`src/rtl/bar_foo_reduce_stage_if.sv`:
```
// Operand and result handshake channels of the bar_foo reduce stage.
// master is the stage itself; slave is the surrounding environment.
interface bar_foo_reduce_stage_if #(
    parameter int WIDTH = 4
);
    logic             in_valid;
    logic             in_ready;
    logic [WIDTH-1:0] in1;
    logic [WIDTH-1:0] in2;
    logic             handshake_valid;
    logic             handshake_ready;
    logic             out;
    logic [WIDTH:0]   sum;

    modport master (
        input  in_valid, in1, in2, handshake_ready,
        output in_ready, handshake_valid, out, sum
    );

    modport slave (
        output in_valid, in1, in2, handshake_ready,
        input  in_ready, handshake_valid, out, sum
    );
endinterface

```
`src/rtl/bar_foo_reduce_stage.sv`:
```
// Reduces nibble pairs to a flag and a sum, buffering results
// in a small FIFO ahead of the handshake output channel.
module bar_foo_reduce_stage #(
    parameter int WIDTH = 4,
    parameter int DEPTH = 2,
    parameter int CNT_W = 8,
    localparam int CW = $clog2(DEPTH + 1),
    localparam int PW = (DEPTH > 1) ? $clog2(DEPTH) : 1
) (
    input  logic                    CLK,
    input  logic                    RESETN,
    bar_foo_reduce_stage_if.master  io,
    output logic [CW-1:0]           count,
    output logic [CNT_W-1:0]        txn_cnt
);

    logic [PW-1:0]    wr_ptr_q, wr_ptr_d;
    logic [PW-1:0]    rd_ptr_q, rd_ptr_d;
    logic [CW-1:0]    count_q, count_d;
    logic [CNT_W-1:0] txn_q, txn_d;
    logic             flag_q [DEPTH];
    logic             flag_d [DEPTH];
    logic [WIDTH:0]   sum_q  [DEPTH];
    logic [WIDTH:0]   sum_d  [DEPTH];
    logic             push;
    logic             pop;
    logic             hv;

    always_comb begin
        hv         = (count_q != '0);
        io.in_ready = (count_q < CW'(DEPTH));
        push       = io.in_valid & io.in_ready;
        pop        = hv & io.handshake_ready;

        // Pointers wrap explicitly so DEPTH need not be a power of two
        wr_ptr_d = wr_ptr_q;
        if (push)
            wr_ptr_d = (wr_ptr_q == PW'(DEPTH - 1)) ? '0 : wr_ptr_q + PW'(1);
        rd_ptr_d = rd_ptr_q;
        if (pop)
            rd_ptr_d = (rd_ptr_q == PW'(DEPTH - 1)) ? '0 : rd_ptr_q + PW'(1);

        unique case ({push, pop})
            2'b10:   count_d = count_q + CW'(1);
            2'b01:   count_d = count_q - CW'(1);
            default: count_d = count_q;
        endcase

        txn_d = push ? txn_q + CNT_W'(1) : txn_q;

        flag_d = flag_q;
        sum_d  = sum_q;
        if (push) begin
            flag_d[wr_ptr_q] = (|io.in1) & (&io.in1) & io.in2[0];
            sum_d[wr_ptr_q]  = {1'b0, io.in1} + {1'b0, io.in2};
        end

        io.handshake_valid = hv;
        io.out = hv ? flag_q[rd_ptr_q] : 1'b0;
        io.sum = hv ? sum_q[rd_ptr_q] : '0;
        count   = count_q;
        txn_cnt = txn_q;
    end

    always_ff @(posedge CLK) begin
        if (!RESETN) begin
            wr_ptr_q <= '0;
            rd_ptr_q <= '0;
            count_q  <= '0;
            txn_q    <= '0;
        end else begin
            wr_ptr_q <= wr_ptr_d;
            rd_ptr_q <= rd_ptr_d;
            count_q  <= count_d;
            txn_q    <= txn_d;
        end
    end

    // Entry storage is only observable through count_q, so it needs no reset
    always_ff @(posedge CLK) begin
        flag_q <= flag_d;
        sum_q  <= sum_d;
    end

endmodule

```
`src/flat_wrapper.sv`:
```
// flat-port wrapper written by rule: the top's interface ports become plain ports
module bar_foo_reduce_stage_flat 
#(
    parameter int WIDTH = 4,
    parameter int DEPTH = 2,
    parameter int CNT_W = 8,
    localparam int CW = $clog2(DEPTH + 1),
    localparam int PW = (DEPTH > 1) ? $clog2(DEPTH) : 1
)
  (CLK, RESETN, count, txn_cnt, io_in_valid, io_in1, io_in2, io_handshake_ready, io_in_ready, io_handshake_valid, io_out, io_sum);
  bar_foo_reduce_stage_if #(.WIDTH(WIDTH)) io_i ();
  input  logic CLK;
  input  logic RESETN;
  output logic [CW-1:0] count;
  output logic [CNT_W-1:0] txn_cnt;
  input wire logic [$bits(io_i.in_valid)-1:0] io_in_valid;
  input wire logic [$bits(io_i.in1)-1:0] io_in1;
  input wire logic [$bits(io_i.in2)-1:0] io_in2;
  input wire logic [$bits(io_i.handshake_ready)-1:0] io_handshake_ready;
  output wire logic [$bits(io_i.in_ready)-1:0] io_in_ready;
  output wire logic [$bits(io_i.handshake_valid)-1:0] io_handshake_valid;
  output wire logic [$bits(io_i.out)-1:0] io_out;
  output wire logic [$bits(io_i.sum)-1:0] io_sum;
  assign io_i.in_valid = io_in_valid;
  assign io_i.in1 = io_in1;
  assign io_i.in2 = io_in2;
  assign io_i.handshake_ready = io_handshake_ready;
  assign io_in_ready = io_i.in_ready;
  assign io_handshake_valid = io_i.handshake_valid;
  assign io_out = io_i.out;
  assign io_sum = io_i.sum;
  bar_foo_reduce_stage #(.WIDTH(WIDTH), .DEPTH(DEPTH), .CNT_W(CNT_W)) u_core (.CLK(CLK), .RESETN(RESETN), .io(io_i), .count(count), .txn_cnt(txn_cnt));
endmodule
```
`config.mk`:
```
export PLATFORM = asap7
export DESIGN_NAME = bar_foo_reduce_stage_flat
export DESIGN_NICKNAME = d
export VERILOG_FILES = /design/src/rtl/bar_foo_reduce_stage_if.sv /design/src/rtl/bar_foo_reduce_stage.sv /design/src/flat_wrapper.sv
export SDC_FILE = /design/constraint.sdc
export NUM_CORES = 1
export LEC_CHECK = 0
export ABC_AREA = 1
export BUFFER_PORTS_ARGS = -buffer_cell BUFx2_ASAP7_75t_R
export CAP_MARGIN = 0
export CORE_MARGIN = 1
export CORE_UTILIZATION = 30
export CORNER = TC
export DETAILED_ROUTE_END_ITERATION = 10
export PLACE_DENSITY = 0.49
export SKIP_LAST_GASP = 1
export SYNTH_ARGS = -nofsm -noshare
export SYNTH_HDL_FRONTEND = slang
export SYNTH_SLANG_ARGS = --single-unit
export TNS_END_PERCENT = 100
```
`constraint.sdc`:
```
# times in ps, capacitances in fF
create_clock -name CLK -period 535 [get_ports CLK]
set_input_delay 53.5 -clock CLK [delete_from_list [all_inputs] [get_ports CLK]]
set_output_delay 53.5 -clock CLK [all_outputs]
set_load 2 [all_outputs]
```
==> impl_metrics.tcl <==
set metrics [dict create \
    layout-drive-gt1-share_pct 35.2 \
    cts.path.max_buffers 2 \
    p_switching_uw 44.9 \
    hpwl_um 297 \
    layout_commonest_cell "BUFx2" \
    p_int_uw 90.7 \
    dr.pass1.iters 4 \
    wl_m4_um 26 \
    combPwrFrac_pct 31.4 \
    dr_wl_m3_um 171 \
    finalWorstSetupSlack_ps 230 \
    core_area_um2 63.4 \
    crit_chain "AND2x2 > INVx2 > OA21x2 > OA21x2 > BUFx2" \
    utilization_pct 37.5 \
    post_drt_via_cell_ratio 5.34 \
    path_clk_slew_ps 47 \
    die_x_um 10.2 \
    cp.arrival_ps 252 \
    status "finished clean" \
    drt-initial-drc-count 45 \
    rows 29 \
    post_drt_wl_per_cell_um 1.39 \
    yosys_warnings 1 \
    vias 1340 \
    p_seq_share_pct 51.1 \
    worstPathMaxFanout 7 \
    die_h_um 10.2 \
    cts_resized 0 \
    nNetsFinal 207 \
    ys_types 30 \
    cp.required_ps 482 \
    synth_cells 163 \
    wl_m2_um 140 \
    drt_wl_total_um 350 \
    final_cell_mix "BUFx2, INVx1, DFFHQNx1" \
    ctsHtreeMaxLevel 1 \
    total_leakage_power_nw 18.9 \
    drc 0 \
    ctsHoldBuffers 0 \
    crit_type "register to output pin" \
    clock_latency_ps 52 \
    critPathSlowestCell "DFFHQNx1" \
    max_slew_margin_pct 74.0 \
    overflow 0 \
    switching_share_pct 33.1 \
    start_kind "register" \
    grt.total_usage_pct 4.62 \
    dp_slack_ps 281 \
    peakVddDrop_mv 1.15 \
    slew_violations 0 \
    mappedNetlistArea_um2 20.0 \
    avgSynthCellArea_um2 0.123 \
    yosys_register_bits 24 \
    clock-root-buffer "BUFx2" \
    period_share_pct 57.1 \
    clkSinkCount 24 \
    boundaryPins 30 \
    areaGrowthSynthToFinish_pct 18.9 \
    multi_input_area_um2 11.0 \
    port_buffers 29 \
    grt_setup_unrepaired "false" \
    max_clock_freq_mhz 3270 \
    seqCellArea_um2 7.00 \
    worst_pin_slew_ps 83.4 \
    synth_nets 176 \
    crit_top_cell "OA21x2" \
    slowest_delay_ps 76 \
    skew_ps 6.53 \
    grt_start_max_net_pins 15 \
    min_path_type "input port to register" \
    dieArea_um2 103 \
    power_density_mw_per_mm2 5700 \
    grt_pass1_vias 1367 \
    seq_area_frac_synth_pct 35.0 \
    setup_viol 0 \
    diodes 0 \
    cp-end-kind "output pin" \
    final-hold-violation-count 0 \
    postCtsSetupBuffers 0 \
    max_cap_violations 0 \
    place.gp.congestion 0.521 \
    numCtsBuffers 3 \
    antenna_left 0 \
    p_clk_share_pct 17.6 \
    period_minus_slack_ps 305 \
    cts_tree "built" \
    setup_tns_ps 0 \
    grt_pass1_wl_um 611 \
    start_util_pct 31.5 \
    fillerInstances 313 \
]
synthesized netlist by cell type:
master    count  area [um2]
AND2x2        5       0.437
AND3x1        5       0.437
AO21x1       13        1.14
AO21x2        2       0.204
AOI21x1      12        1.40
BUFx2         1      0.0729
BUFx3         1      0.0875
BUFx6f        1       0.146
DFFHQNx1     24        7.00
FAx1          1       0.204
INVx1        28        1.22
INVx2         3       0.175
INVx3         1      0.0729
INVx4         1      0.0875
INVx5         1       0.102
NAND2x1       8       0.700
NAND2x2       1       0.146
NAND3x1       1       0.160
NAND3x2       1       0.292
NOR2x1       18        1.57
NOR2x2        4       0.583
NOR3x1        2       0.321
OA211x2       2       0.233
OA21x2        9       0.919
OAI21x1       7       0.816
OAI22x1       1       0.146
OR3x1         4       0.350
XNOR2x2       1       0.160
XOR2x1        1       0.175
XOR2x2        4       0.642
stage by stage:
stage | power, mW | hold slack, ps | std cells | area, um2
after global routing | 0.141 | 23.1 | 251 | 23.8
after floorplan | 0.106 | 50.1 | 163 | 20.0
after global placement | 0.115 | 51.7 | 247 | 23.5
final | 0.136 | 25.5 | 251 | 23.8
after detailed placement | 0.115 | 52.0 | 247 | 23.5
after CTS | 0.137 | 24.2 | 251 | 23.8
power groups by stage:
| stage | clock network, mW | logic (mW) | registers, mW |
|---|---|---|---|
| 6_report | 0.0238 | 0.0425 | 0.0692 |
| 5_1_grt | 0.0260 | 0.0452 | 0.0697 |
| 4_1_cts | 0.0244 | 0.0431 | 0.0693 |
| 3_5_place_dp | 0 | 0.0430 | 0.0718 |
| 3_3_place_gp | 0 | 0.0429 | 0.0718 |
| 2_1_floorplan | 0 | 0.0349 | 0.0709 |
worst max-delay path: cells and delay by family, from the launching register on:
kind | cells | cell delay (ps)
AO/OA/AOI/OAI | 2 | 46
buffers and inverters | 2 | 39
flip-flops | 1 | 76
AND/OR/NAND/NOR | 1 | 37
worst paths after layout:
kind                             to  slack [ps]  depth (start not counted)             from
setup / recovery             io_out         230                          5  u_core.count[1]
hold reg to reg     u_core.sum_q[6]          50                          1  u_core.sum_q[6]
hold / removal      u_core.count[1]          26                          2           RESETN
setup reg to reg  u_core.txn_cnt[6]         282                          7  u_core.count[1]
layout make-up:
class	count	share of cell area, %
Clock buffer	3	0.919
Inverter	34	6.99
Multi-Input combinational cell	102	46.4
Sequential cell	24	29.4
Tap cell	58	7.11
Clock inverter	1	0.306
Timing Repair Buffer	29	8.88
sequential cells by signal, indices dropped and copies added (netlist names):
| name | flops |
|---|---|
| u_core.count | 2 |
| u_core.flag_q | 2 |
| u_core.txn_cnt | 8 |
| u_core.rd_ptr_q | 1 |
| u_core.sum_q | 10 |
| u_core.wr_ptr_q | 1 |
kinds of logic (layout without fill, tap and decap cells):
kind of cell / Yosys count / after routing / share of synthesized area (%)
buffers and inverters: 37 / 67 / 9.84
flip-flops: 24 / 24 / 35.0
AND/OR/NAND/NOR: 49 / 49 / 25.0
AO/OA/AOI/OAI: 46 / 46 / 24.3
adder cells (fa/ha/maj): 1 / 1 / 1.02
XOR/XNOR: 6 / 6 / 4.88
metal layers:
| metal | part of all wire [%] | GRT usage [%] | vias to the layer above |
|---|---|---|---|
| M1 | - | - | 568 |
| M2 | 40 | 9.58 | 704 |
| M3 | 49 | 9.44 | 50 |
| M4 | 7.4 | 1.97 | 18 |
| M5 | 3.4 | 1.47 | 0 |
| M6 | 0 | 0 | 0 |
| M7 | 0 | 0 | - |
Power figures use the tool's default switching activity.
